**src/rtl/grid_pkg.sv**
```systemverilog
// Shared grid-solver definitions: row length, row_bias FSM states and LFSR taps.
`ifndef GRID_LEN
`define GRID_LEN 9
`endif

package grid_pkg;

  localparam int GRID_LEN = `GRID_LEN;

  localparam logic [15:0] LFSR_TAPS = 16'hB400;

  typedef enum logic {
    SHUF  = 1'b0,
    READY = 1'b1
  } row_bias_state_e;

  // Right-shifting Galois form: feedback taps applied when the outgoing bit is 1.
  function automatic logic [15:0] lfsr_galois_step(input logic [15:0] s);
    return {1'b0, s[15:1]} ^ (s[0] ? LFSR_TAPS : 16'h0000);
  endfunction

endpackage

```
**src/rtl/lfsr16.sv**
```systemverilog
// 16-bit Galois LFSR, reloaded with SEED on reset and free-running otherwise.
module lfsr16
  import grid_pkg::*;
#(
  parameter logic [15:0] SEED = 16'hACE1
) (
  input  logic        clock,
  input  logic        reset,
  output logic [15:0] q
);

  // An all-zero state would lock the LFSR, so a zero seed is replaced.
  localparam logic [15:0] START = (SEED == 16'h0000) ? 16'h0001 : SEED;

  logic [15:0] r_q;

  // LFSR state register
  always_ff @(posedge clock) begin
    if (reset) begin
      r_q <= START;
    end else begin
      r_q <= lfsr_galois_step(r_q);
    end
  end

  assign q = r_q;

endmodule

```
**src/rtl/row_bias.sv**
```systemverilog
// Per-row value-order source: shuffles a permutation of one-hot values and
// answers tile index requests with the permuted value on a shared reply bus.
module row_bias
  import grid_pkg::*;
#(
  parameter int          LEN  = GRID_LEN,
  parameter logic [15:0] SEED = 16'hACE1
) (
  input  logic                   clock,
  input  logic                   reset,
  input  logic                   reshuffle,
  output logic                   ready,
  input  logic [LEN*(LEN+1)-1:0] tile_rqindex,
  input  logic [LEN-1:0]         tile_update,
  output logic [LEN-1:0]         rowbias,
  output logic                   collision
);

  localparam int             IW  = $clog2(LEN);
  localparam logic [LEN-1:0] ONE = {{(LEN-1){1'b0}}, 1'b1};

  row_bias_state_e r_state;
  logic [IW-1:0]   r_i;
  logic [LEN-1:0]  r_perm [LEN];
  logic [LEN-1:0]  r_rowbias;
  logic            r_collision;

  logic [15:0]     w_lfsr;
  logic [7:0]      w_mod;
  logic [IW-1:0]   w_j;
  logic [LEN-1:0]  w_sel_idx;
  logic            w_hit;
  logic [LEN-1:0]  w_reply;
  logic            w_multi;
  logic            w_unused_sentinel;
  logic            w_unused_bits;

  lfsr16 #(
    .SEED(SEED)
  ) u_lfsr (
    .clock(clock),
    .reset(reset),
    .q    (w_lfsr)
  );

  // Fisher-Yates partner index: low LFSR byte modulo (i+1).
  assign w_mod = w_lfsr[7:0] % ({{(8-IW){1'b0}}, r_i} + 8'd1);
  assign w_j   = w_mod[IW-1:0];

  assign w_multi       = ($countones(tile_update) > 32'sd1);
  assign w_unused_bits = ^{w_lfsr[15:8], w_mod[7:IW]};

  // Priority select: scanning downward leaves the lowest strobing tile's index.
  always_comb begin
    w_sel_idx = {LEN{1'b0}};
    w_hit     = 1'b0;
    for (int t = LEN - 1; t >= 0; t--) begin
      w_sel_idx = tile_update[t] ? tile_rqindex[t*(LEN+1) +: LEN] : w_sel_idx;
      w_hit     = w_hit | tile_update[t];
    end
  end

  // The sentinel bit of each index carries no lookup; it just yields a zero reply.
  always_comb begin
    w_unused_sentinel = 1'b0;
    for (int t = 0; t < LEN; t++) begin
      w_unused_sentinel = w_unused_sentinel | tile_rqindex[t*(LEN+1)+LEN];
    end
  end

  // AND-OR reply mux over the permutation entries
  always_comb begin
    w_reply = {LEN{1'b0}};
    for (int k = 0; k < LEN; k++) begin
      w_reply = w_reply | (r_perm[k] & {LEN{w_sel_idx[k]}});
    end
  end

  // Shuffle/serve FSM with permutation store and registered reply outputs
  always_ff @(posedge clock) begin
    if (reset) begin
      r_state     <= SHUF;
      r_i         <= IW'(LEN - 1);
      r_rowbias   <= {LEN{1'b0}};
      r_collision <= 1'b0;
      for (int k = 0; k < LEN; k++) begin
        r_perm[k] <= ONE << k;
      end
    end else begin
      r_collision <= (r_state == READY) && w_multi;
      case (r_state)
        SHUF: begin
          // When j == i both writes carry the same value, so no special case.
          r_perm[r_i] <= r_perm[w_j];
          r_perm[w_j] <= r_perm[r_i];
          r_i         <= r_i - {{(IW-1){1'b0}}, 1'b1};
          r_rowbias   <= {LEN{1'b0}};
          if (r_i == {{(IW-1){1'b0}}, 1'b1}) begin
            r_state <= READY;
          end
        end
        READY: begin
          if (reshuffle) begin
            r_state   <= SHUF;
            r_i       <= IW'(LEN - 1);
            r_rowbias <= {LEN{1'b0}};
          end else if (w_hit) begin
            r_rowbias <= w_reply;
          end
        end
        default: begin
          r_state   <= SHUF;
          r_i       <= IW'(LEN - 1);
          r_rowbias <= {LEN{1'b0}};
        end
      endcase
    end
  end

  assign ready     = (r_state == READY);
  assign rowbias   = r_rowbias;
  assign collision = r_collision;

endmodule

```
**config.mk**
```make
export PLATFORM = asap7
export DESIGN_NAME = row_bias
export DESIGN_NICKNAME = d
export VERILOG_FILES = /design/src/rtl/grid_pkg.sv /design/src/rtl/lfsr16.sv /design/src/rtl/row_bias.sv
export SDC_FILE = /design/constraint.sdc
export NUM_CORES = 1
export LEC_CHECK = 0
export BUFFER_PORTS_ARGS = -buffer_cell BUFx2_ASAP7_75t_R
export CORE_UTILIZATION = 62
export CORNER = BC
export CTS_CLUSTER_SIZE = 16
export DETAILED_ROUTE_END_ITERATION = 8
export HOLD_SLACK_MARGIN = 5.0
export PLACE_DENSITY = 0.83
export SYNTH_ARGS = -nofsm -noshare
export SYNTH_HDL_FRONTEND = slang
export SYNTH_SLANG_ARGS = --single-unit
```
**constraint.sdc**
```tcl
# times in ps, capacitances in fF
create_clock -name clock -period 1240 [get_ports clock]
set_clock_uncertainty 5 [all_clocks]
set_input_delay 62 -clock clock [delete_from_list [all_inputs] [get_ports clock]]
set_output_delay 62 -clock clock [all_outputs]
set_load 5 [all_outputs]
```
# Word level (Yosys, flattened, before mapping)
# Memory sizes are Yosys's and may differ from the RTL's. A register that Yosys moved wholly into a read port is not among the register bits.
# Index checks and enable logic that the tools add are counted.
# totals
output_inout_bits	11
ff_bits	31
n_memories	1
ramBits	81
# op_classes
n_eq_ne	3
addsub	10
n_reduce_logical	3
div	1
n_mux	31
magnitude_cmp	1
bitwise_logic	27
# memory_table
name	words	word_bits	rd	rd_ports_with_merged_regs	wr	line	rtl
r_perm	9	9	11	1	9	row_bias.sv:24	logic [LEN-1:0] r_perm [LEN];
# ops
operator	count
$mux W9	13
$and A9 B9 Y9	9
$or A9 B9 Y9	8
$mux W4	5
$pmux W9 S2	1
$reduce_or A9 Y1	2
$mux W16	1
$xor A15 B16 Y16	1
$mux W1	9
$add A1 B1 Y2	4
$mod A8 B8 Y8	1
$or A1 B1 Y1	8
$pmux W4 S2	1
$add A2 B2 Y3	2
$add A4 B1 Y5	1
$add A4 B1 Y5 const B	1
$gt A5 B1 Y1 const B	1
$add A3 B3 Y4	1
$eq A4 B1 Y1 const B	1
$sub A4 B1 Y4 const B	1
$ne A3 B2 Y1 const B	1
$ne A2 B2 Y1 const B	1
$pmux W1 S2	1
$logic_and A1 B1 Y1	1
$not A1 Y1	1

# Logic depth before layout (Yosys ltp)
# Gate-level depths: netlist of run 1.
# logic_depth
word_depth	21
mapped_depth	45
ltp_nobuf	38

# Modules after synthesis
# Synthesis of run 1 repeated with hierarchy kept, for this count alone.
# hier_totals
cells_unflattened	1783
area_unflattened_um2	214.282
# by_module_without_submodules
module	seq_area_each_um2	cells_per_inst	area_each_um2	instances
row_bias	47.531	1730	206.642	1
lfsr16	4.666	53	7.640	1

# Least setup slack after synthesis of run 1
# OpenSTA, ideal clock, no wires.
# synth_path
path_kind	register -> register
from	register r_i[0]
to	memory r_perm[4][4] (netlist name)
required_time_ps	1224.9
setup_slack_ps	188.1
n_path_buf	8
path_stages_with_launch	44
t_arrival_ps	1036.8
period_less_slack_ps	1051.9
path_cell_list	DFFHQNx1 > BUFx6f > BUFx2 > BUFx2 > BUFx2 > AND2x2 > FAx1 > AND4x2 > OA31x2 > XNOR2x1 > FAx1 > INVx1 > AOI211x1 > OA21x2 > OR3x1 > XNOR2x2 > FAx1 > AOI221x1 > (+8 left out) > INVx1 > AND4x1 > AO22x1 > AND2x2 > XNOR2x2 > FAx1 > INVx1 > AO32x1 > AO221x1 > AO21x1 > BUFx6f > BUFx4f > OR3x1 > OA211x2 > OA21x2 > OR4x1 > BUFx3 > OA211x2
# synth_lines
item	line	rtl
start: declaration	row_bias.sv:23	logic [IW-1:0] r_i;
start signal: assignment	row_bias.sv:83	r_i <= IW'(LEN - 1);
start signal: assignment	row_bias.sv:96	r_i <= r_i - {{(IW-1){1'b0}}, 1'b1};
start signal: assignment	row_bias.sv:105	r_i <= IW'(LEN - 1);
end: declaration	row_bias.sv:24	

==> results by group, run 1 <==
Route
  • DR iter-0 viols: 704
  • Wirelength per Cell: about 2.8 µm
  • Detailed Route WL: about 5.6 mm
  • Top sig layer: M6
  • M4 wire len: 856 µm
  • DRC: 0
  • M3 Routed Length: 2.76 mm
  • DR pass1 iterations: 6
  • Detail Route Antenna Nets: 0
  • Vias: between 15000 and 20000
  • Vias per cell: just over 9
  • Routed M2 length: approximately 1.7 mm

Yosys
  • Syn Inst Count: 1882
  • Simple-gate share of the synthesized area: 0.274
  • Combinational family with the most area after synthesis: compound AO/OA/AOI/OAI gates
  • Post-synth design cell area: between 200 and 250 µm²
  • Synth area leaders: DFFHQNx1, OA211x2, NAND2x1
  • Post-synthesis compound-gate area fraction: 0.359
  • Register bit count reported by yosys: 179
  • Yosys warning count: 1
  • Synth async-reset ratio: 0
  • Top_reg_cell synth: DFFHQNx1
  • Adder-cell share of the synthesized area: 0.00936
  • Synth cell types: 49
  • Sequential area share after synthesis: 0.241
  • Synthesized net count: 1992
  • Mapped Avg Cell Area: 0.115 µm²
  • Largest area contributor in the netlist: DFFHQNx1
  • Synth top area share: 0.241
  • Post-synthesis xor/xnor area fraction: 0.0158

Layout
  • Final #Nets: 1978
  • Fill cell count: 1781
  • Most frequent cells in the layout: OA211x2, INVx1, NAND2x1
  • Commonest non-fill, non-tap cell in the layout: OA211x2
  • Antenna Cells: 0
  • Share of layout cells above drive strength 1: 0.351
  • Area grow syn2layout: 3.32%
  • Finished Layout Cells: 2016

Placement
  • Inst Count DP: 1985
  • Gpl congestion: 0.633
  • Pre-CTS WS: between 80 and 90 ps
  • PortBufs: 103
  • DP Wirelength: 4.02 mm

CTS
  • Root Driver: BUFx4
  • Htree depth: 4
  • Worst-path clk slew: between 10 and 15 ps
  • CTS tree: done
  • CTS resizes: 0
  • Worst-skew pair later-pin latency: 69 ps
  • CTS Sinks: 179
  • Cts bufs inserted: 17
  • Post-CTS setup buffers: 0
  • Count of hold-fix buffers inserted at cts: 0
  • Max Buffers Root-to-Sink: 2

Worst hold path
  • Hold Path Origin: reshuffle
  • Cells on Worst Hold Path: 3
  • HP Class: in2reg

Critical path
  • CP max stage delay: between 60 and 70 ps
  • R2r startpoint: r_i[0]
  • R2R depth: 36
  • Crit Path Class: reg2reg
  • Critical path's most frequent cell: FAx1
  • Worst-path fanout max: 37
  • Arrival time of the worst setup path: 1231 ps
  • Slowest cell on crit path: OR2x2
  • R2r setup slk: 60 ps
  • Top Family by Delay on Critical Path: compound AO/OA/AOI/OAI gates
  • Worst Setup Start Kind: flop
  • FF-to-FF End: r_perm[4][2]
  • CP Buf/Inv Count: 4
  • Worst setup EP type: flop
  • Crit path required time: 1291 ps

Die
  • Core area: 342 µm²
  • Die Span Y: between 20 and 25 µm
  • Die W: 20.7 µm
  • Starting Density: 0.633
  • Die Footprint: between 400 and 500 µm²
  • Row cnt: 68
  • IO Pins: 113

STA
  • TNS Setup: 0 ps
  • Final setup viols: 0
  • Unrepaired setup endpoints after global routing: no
  • Final min period: 1180 ps
  • Maximum clock rate: around 850 MHz
  • Slew @ Worst Pin: 235 ps
  • Slew Viols, Final: 0
  • Final hold slack: 16.8 ps
  • Slew headroom: 0.265
  • Final hold violations: 0
  • Fin worst setup slack: 59.7 ps
  • Crit share post-route: 0.952

Global route
  • Largest net degree at the start of global routing: 74
  • GRT Residual Overflow: 0
  • First-pass GRT wire length: 8.48 mm
  • Vias in the first global route: 16500
  • Gr usage total: 0.153

Outcome
  • Outcome: complete, no violations

Job
  • Maxcap violations: 0
[routing by layer]
| layer | vias to the layer above | track usage |
|---|---|---|
| M1 | 6775 | - |
| M2 | 9888 | 0.351 |
| M3 | 1926 | 0.319 |
| M4 | 266 | 0.0258 |
| M5 | 10 | 0.0485 |
| M6 | 0 | 0 |
| M7 | - | 0 |
[kinds of logic (layout without fill, tap and decap cells)]
family	after synthesis	after routing
AOI/OAI and AO/OA	652	652
xor gates and xnor gates	21	21
adders and majority gates	11	11
and+or+nand+nor	656	656
buffers and inverters	363	361
DFF	179	179
[worst min-delay path, delay by kind of cell]
family          cells  cell delay [ps]
compound gates      1                8
buf+inv             1               14
simple gates        1               17
[final cells by class]
cell class	count	area, µm²	share of cell area
well taps	136	3.97	0.0177
flip-flops and latches	179	52.2	0.234
inverters	203	8.89	0.0398
clock inverters	10	1.66	0.00743
repair buffers	127	9.87	0.0441
multi-input cells	1340	143	0.638
clock buffers	21	4.39	0.0196
[how the worst max path moves through the flow]
stage,start,endpoint,slack [ps],cells past startpoint
floorplan,r_i[0],r_perm[4][4],188,43
global route,r_i[0],r_perm[4][2],30,36
detailed placement,r_i[0],r_perm[6][7],81,36
finish,r_i[0],r_perm[4][2],60,36
CTS,r_i[0],r_perm[3][1],76,36
global placement,r_i[0],r_perm[4][4],92,36
[through the flow]
| step | util | cell area [µm²] |
|---|---|---|
| 2_1_floorplan | - | 216 |
| 3_3_place_gp | 0.635 | 217 |
| 3_5_place_dp | 0.636 | 218 |
| 4_1_cts | 0.654 | 224 |
| 5_1_grt | 0.654 | 224 |
| 6_report | 0.654 | 224 |
[Yosys cell counts (all sizes together), types with 51 or more instances]
| cell | instances |
|---|---|
| AND3 | 56 |
| AO21 | 79 |
| AO221 | 72 |
| BUF | 160 |
| DFFHQN | 179 |
| INV | 203 |
| NAND2 | 186 |
| NOR2 | 79 |
| OA21 | 129 |
| OA211 | 211 |
| OR3 | 176 |
| OR4 | 51 |
[registers in the layout, summed over array words and instances (netlist names), named ones only]
name       cells
collision      1
r_i            4
r_perm       144
ready          1
rowbias        9
u_lfsr.q      16
Power of run 1 is not shown: default switching activity piles up to over one toggle a cycle in this logic, so the estimate is an artifact.
==> run 2: changes to the inputs <==
--- a/config.mk
+++ b/config.mk
@@ -6,12 +6,13 @@
 export NUM_CORES = 1
 export LEC_CHECK = 0
 export BUFFER_PORTS_ARGS = -buffer_cell BUFx2_ASAP7_75t_R
-export CORE_UTILIZATION = 62
+export CORE_ASPECT_RATIO = 1.2
+export CORE_UTILIZATION = 55
 export CORNER = BC
 export CTS_CLUSTER_SIZE = 16
 export DETAILED_ROUTE_END_ITERATION = 8
 export HOLD_SLACK_MARGIN = 5.0
-export PLACE_DENSITY = 0.83
+export PLACE_DENSITY = 0.75
 export SYNTH_ARGS = -nofsm -noshare
 export SYNTH_HDL_FRONTEND = slang
 export SYNTH_SLANG_ARGS = --single-unit
==> run 2 against run 1 <==
Critical path depth grew 1. Hold slack gained 3.7 ps. Routed wire length grew 3.5%. Critical endpoint is now r_perm[14][8]. Clock-buffer cell count shrank 3.
==> results by group, run 2 (synthesis results as in run 1) <==
Outcome
  • Outcome: complete, no violations

Placement
  • PortBufs: 103 (unchanged)
  • Gpl congestion: 0.625 (-1.3%)
  • DP Wirelength: 4.15 mm (+3.3%)
  • Inst Count DP: 1996 (+0.55%)

Route
  • Detailed Route WL: 5.81 mm (+3.5%)
  • DRC: 0 (unchanged)
  • Vias: 18500 (-2.0%)
  • DR iter-0 viols: 508 (-28%)
  • DR pass1 iterations: 6 (unchanged)
  • Vias per cell: 9.12 (-2.6%)
  • Detail Route Antenna Nets: 0 (unchanged)
  • Wirelength per Cell: 2.86 µm (+2.9%)

Layout
  • Commonest non-fill, non-tap cell in the layout: OA211x2
  • Most frequent cells in the layout: OA211x2, INVx1, NAND2x1
  • Area grow syn2layout: 4.17%
  • Fill cell count: 2029 (+14%)
  • Final #Nets: 1965 (-0.66%)
  • Util after Layout: 0.579 (-0.0750)
  • Finished Layout Cells: 2028 (+0.60%)
  • Most flops, register: r_perm
  • Share of layout cells above drive strength 1: 0.347 (-0.00417)
  • Max reg flops: 144 (unchanged)
  • Antenna Cells: 0 (unchanged)

Die
  • IO Pins: 113 (unchanged)
  • Die W: 20.1 µm (-2.8%)
  • Die Span Y: 23.7 µm (+15%)
  • Die Footprint: 477 µm² (+12%)
  • Core area: 390 µm² (+14%)
  • Row cnt: 80 (+18%)
  • Starting Density: 0.556 (-0.0772)

STA
  • Final hold slack: 20.5 ps (+3.74 ps)
  • Slew headroom: 0.177 (-0.0877)
  • Maximum clock rate: 834 MHz (-1.5%)
  • Slew @ Worst Pin: 263 ps (+28.1 ps)
  • Final hold violations: 0 (unchanged)
  • Final min period: 1199 ps (+18.5 ps)
  • Final setup viols: 0 (unchanged)
  • Unrepaired setup endpoints after global routing: no
  • TNS Setup: 0 ps (unchanged)
  • Slew Viols, Final: 0 (unchanged)
  • Crit share post-route: 0.967 (+0.0150)

Worst hold path
  • HP Class: in2reg

CTS
  • CTS resizes: 0 (unchanged)
  • Post-CTS setup buffers: 0 (unchanged)
  • Htree depth: 4 (unchanged)
  • Count of hold-fix buffers inserted at cts: 0 (unchanged)
  • CTS Sinks: 179 (unchanged)
  • Max Buffers Root-to-Sink: 2 (unchanged)
  • CTS tree: done
  • Worst-path clk slew: 13 ps (about the same)
  • Cts bufs inserted: 17 (unchanged)
  • Root Driver: BUFx8
  • Worst-skew pair later-pin latency: 64 ps (-5 ps)

Critical path
  • Critical path's most frequent cell: FAx1
  • Crit Path Class: reg2reg
  • CP max stage delay: 62 ps (about the same)
  • Worst-path fanout max: 72 (+95%)
  • Slowest cell on crit path: OR4x1
  • Crit path required time: 1292 ps (+2 ps)
  • Arrival time of the worst setup path: 1251 ps (+20 ps)
  • Worst setup EP type: flop
  • Worst Setup Start Kind: flop

Global route
  • M3 global-route usage: 0.316 (-0.00321)
  • Largest net degree at the start of global routing: 87 (+18%)
  • Gr usage total: 0.142 (-0.0114)
  • Vias in the first global route: 16100 (-2.8%)
  • GRT Residual Overflow: 0 (unchanged)
  • M2 Resource Use GR: 0.307 (-0.0442)
  • First-pass GRT wire length: 8.66 mm (+2.1%)
  • GRT M4 Usage: 0.0337 (+0.00790)
  • Most crowded layer after global routing: M3

Job
  • Maxcap violations: 0 (unchanged)
==> run 2: cell count changes in the layout (fill, tap and decap cells not counted), sizes merged <==
cell	previous run	this run
BUF	148	132
CKINVDC	3	6
INV	210	211
==> run 2: worst paths after layout <==
path	start	endpoint	slack, ps	depth (start not counted)
max	r_i[0]	r_perm[14][8]	41	37
min	reshuffle	flop	21	3
max reg2reg	r_i[0]	r_perm[14][8]	41	37
min reg2reg	u_lfsr.q[8]	u_lfsr.q[7]	26	1
==> run 2: stage by stage <==
step,instance area (µm²),setup slack [ps]
CTS,225,84.6
floorplan,216,188
global route,225,37.8
global placement,217,88.8
detailed placement,217,82.3
finish,225,41.1
==> run 2: layout make-up <==
class / count / area (µm²) / share of cell area
multi-input combinational: 1340 / 143 / 0.633
timing repair buffer: 114 / 8.59 / 0.0381
inverter: 203 / 8.89 / 0.0395
tap: 160 / 4.67 / 0.0207
sequential: 179 / 52.2 / 0.232
clock inverter: 14 / 2.93 / 0.0130
clock buffer: 18 / 5.54 / 0.0246
==> run 2: metal layers <==
| layer | routed length [µm] | up-vias |
|---|---|---|
| M1 | - | 6751 |
| M2 | 1900 | 10000 |
| M3 | 3030 | 1550 |
| M4 | 726 | 145 |
| M5 | 153 | 2 |
| M6 | 0 | 0 |
| M7 | 0 | - |
==> run 2: critical path: cells and delay by family, from the launching register on <==
family / cells / cell delay, ps
buffers and inverters: 5 / 118
flip-flops: 1 / 45
AO/OA/AOI/OAI: 15 / 430
XOR/XNOR: 4 / 92
adder cells (fa/ha/maj): 5 / 129
AND/OR/NAND/NOR: 8 / 276
Power of run 2 is left out for the same reason.
==> run 3: changes to the inputs <==
--- a/config.mk
+++ b/config.mk
@@ -15,4 +15,6 @@
 export PLACE_DENSITY = 0.75
 export SYNTH_ARGS = -nofsm -noshare
 export SYNTH_HDL_FRONTEND = slang
+export SYNTH_HIERARCHICAL = 1
+export SYNTH_MINIMUM_KEEP_SIZE = 0
 export SYNTH_SLANG_ARGS = --single-unit
==> run 3 against run 2 <==
Global-route usage is 1.6 points higher. Final cell count decreased by 4.6%. Critical path depth grew 4. Critical path type unchanged. Via count grew 0.43%. Non-clock buffer count rose by 4. Final area fell by 1.0%. Worst setup slack got worse by 14 ps. Routed wire length up 11%. Register-to-register slack got worse by 14 ps.
==> results by group, run 3 <==
CTS
  • Root Driver: BUFx8
  • Max Buffers Root-to-Sink: 2 (unchanged)
  • Cts bufs inserted: 17 (unchanged)
  • CTS tree: done
  • Count of hold-fix buffers inserted at cts: 0 (unchanged)
  • Worst-skew pair later-pin latency: 63 ps (about the same)
  • Worst-path clk slew: 11 ps (-2 ps)
  • CTS Sinks: 179 (unchanged)
  • Htree depth: 4 (unchanged)

STA
  • Final setup viols: 0 (unchanged)
  • Slew @ Worst Pin: 175 ps (-88.0 ps)
  • Maximum clock rate: 825 MHz (-1.1%)
  • Final hold violations: 0 (unchanged)
  • Slew Viols, Final: 0 (unchanged)
  • Final min period: 1212 ps (+13.6 ps)
  • Crit share post-route: 0.978 (+0.0110)
  • Unrepaired setup endpoints after global routing: yes
  • Slew headroom: 0.452 (+0.275)
  • TNS Setup: 0 ps (unchanged)

Layout
  • Most flops, register: r_perm
  • Final #Nets: 1874 (-4.6%)
  • Fill cell count: 2007 (-1.1%)
  • Most frequent cells in the layout: OA211x2, INVx1, DFFHQNx1
  • Area grow syn2layout: 4.33%
  • Antenna Cells: 0 (unchanged)
  • Area of the multi-input gates: 142 µm² (-0.22%)
  • Commonest non-fill, non-tap cell in the layout: OA211x2
  • Seq. cell area: 52.2 µm² (about the same)
  • Max reg flops: 144 (unchanged)
  • Share of layout cells above drive strength 1: 0.376 (+0.0290)
  • Util after Layout: 0.584 (+0.00498)

Critical path
  • Worst Setup Start Kind: flop
  • R2R depth: 41 (+11%)
  • Crit path required time: 1285 ps (-7 ps)
  • Slowest cell on crit path: NAND2x1
  • Worst setup EP type: flop
  • R2r startpoint: r_i[1]
  • Top Family by Delay on Critical Path: compound AO/OA/AOI/OAI gates
  • Arrival time of the worst setup path: 1258 ps (+6 ps)
  • Worst-path fanout max: 22 (-69%)
  • Crit Path Class: reg2reg
  • CP max stage delay: 77 ps (+15 ps)
  • FF-to-FF End: r_perm[10][8]
  • R2r setup slk: 28 ps (-14 ps)
  • Critical path's most frequent cell: AND2x2
  • CP Buf/Inv Count: 3 (-2)

Route
  • Detail Route Antenna Nets: 0 (unchanged)
  • M3 Routed Length: 3.13 mm (+3.6%)
  • DRC: 0 (unchanged)
  • Detailed Route WL: 6.44 mm (+11%)
  • Wirelength per Cell: 3.33 µm (+16%)
  • Vias per cell: 9.60 (+5.3%)
  • DR pass1 iterations: 4 (-2)
  • M4 wire len: 1.04 mm (+43%)
  • Routed M2 length: 1.84 mm (-3.2%)
  • DR iter-0 viols: 618 (+22%)
  • Vias: 18600 (+0.43%)

Placement
  • DP Wirelength: 4.49 mm (+8.1%)
  • PortBufs: 103 (unchanged)
  • Gpl congestion: 0.659 (+5.5%)

Yosys
  • Post-synth design cell area: 214 µm² (-1.1%)
  • Mapped Avg Cell Area: 0.121 µm² (+4.8%)
  • Syn Inst Count: 1775 (-5.7%)
  • Yosys warning count: 33 (+32)
  • Synthesized net count: 1884 (-5.4%)

Die
  • Die W: 20.0 µm (-0.52%)
  • Core area: 382 µm² (-1.8%)
  • Die Span Y: 23.6 µm (-0.52%)
  • IO Pins: 113 (unchanged)
  • Die Footprint: 472 µm² (-1.0%)
  • Starting Density: 0.559 (+0.00394)
  • Row cnt: 79 (-1.3%)

Worst hold path
  • Cells on Worst Hold Path: 3 (unchanged)
  • Hold Path Origin: reshuffle
  • HP Class: in2reg
  • Hold Path End: ready

Job
  • Maxcap violations: 0 (unchanged)

Global route
  • Gr usage total: 0.158 (+0.0162)
  • Largest net degree at the start of global routing: 62 (-29%)
  • First-pass GRT wire length: 9.31 mm (+7.4%)
  • Vias in the first global route: 16200 (+0.70%)
  • GRT Residual Overflow: 0 (unchanged)

Outcome
  • Outcome: complete, no violations
[run 3: final cells by class]
cell class / instances / share of cell area
Inverter: 183 / 0.0364
Multi-Input combinational cell: 1266 / 0.637
Tap cell: 158 / 0.0206
Clock buffer: 25 / 0.0299
Timing Repair Buffer: 118 / 0.0395
Clock inverter: 6 / 0.00222
Sequential cell: 179 / 0.234
[run 3: layer usage]
layer  share of wire  vias up  track usage
M2              0.29     9713        0.322
M5             0.065       14       0.0645
M6            0.0025        2            0
M7                 0        -            0
M3              0.49     1971        0.330
M1                 -     6538            -
M4              0.16      330       0.0557
[run 3: worst max path at each step]
stage,startpoint,end,slack (ps),cells after the start
floorplan,r_i[0],r_perm[12][7],116,48
global placement,r_i[1],r_perm[6][4],-4,41
detailed placement,r_i[1],r_perm[6][4],-10,41
CTS,r_i[1],r_perm[2][4],14,41
global route,r_i[1],r_perm[14][8],1,41
finish,r_i[1],r_perm[10][8],28,41
[run 3: metrics by stage]
step / setup WS, ps / cells / hold slack, ps / cell area, µm²
2_1_floorplan: 116 / 1775 / 25.4 / 214
3_3_place_gp: -3.98 / 1897 / 25.9 / 215
3_5_place_dp: -10.1 / 1897 / 26.1 / 215
4_1_cts: 14.3 / 1928 / 17.5 / 222
5_1_grt: 1.24 / 1935 / 18.3 / 223
6_report: 27.5 / 1935 / 18.3 / 223
[run 3: worst reg2reg max path, delay by kind of cell, from the launching register on]
kind	cells	stage delay, ps
buffers and inverters	3	67
xor gates and xnor gates	6	177
DFF	1	64
adders and majority gates	5	114
and+or+nand+nor	10	379
AOI/OAI and AO/OA	17	395
[run 3: repair_timing]
action                     CTS  global route
gates resized for setup      1            10
cloned                       0             2
pin swaps                    0             2
setup buffers                0             5
setup endpoints to repair   24           135
Power of run 3 is left out for the same reason.
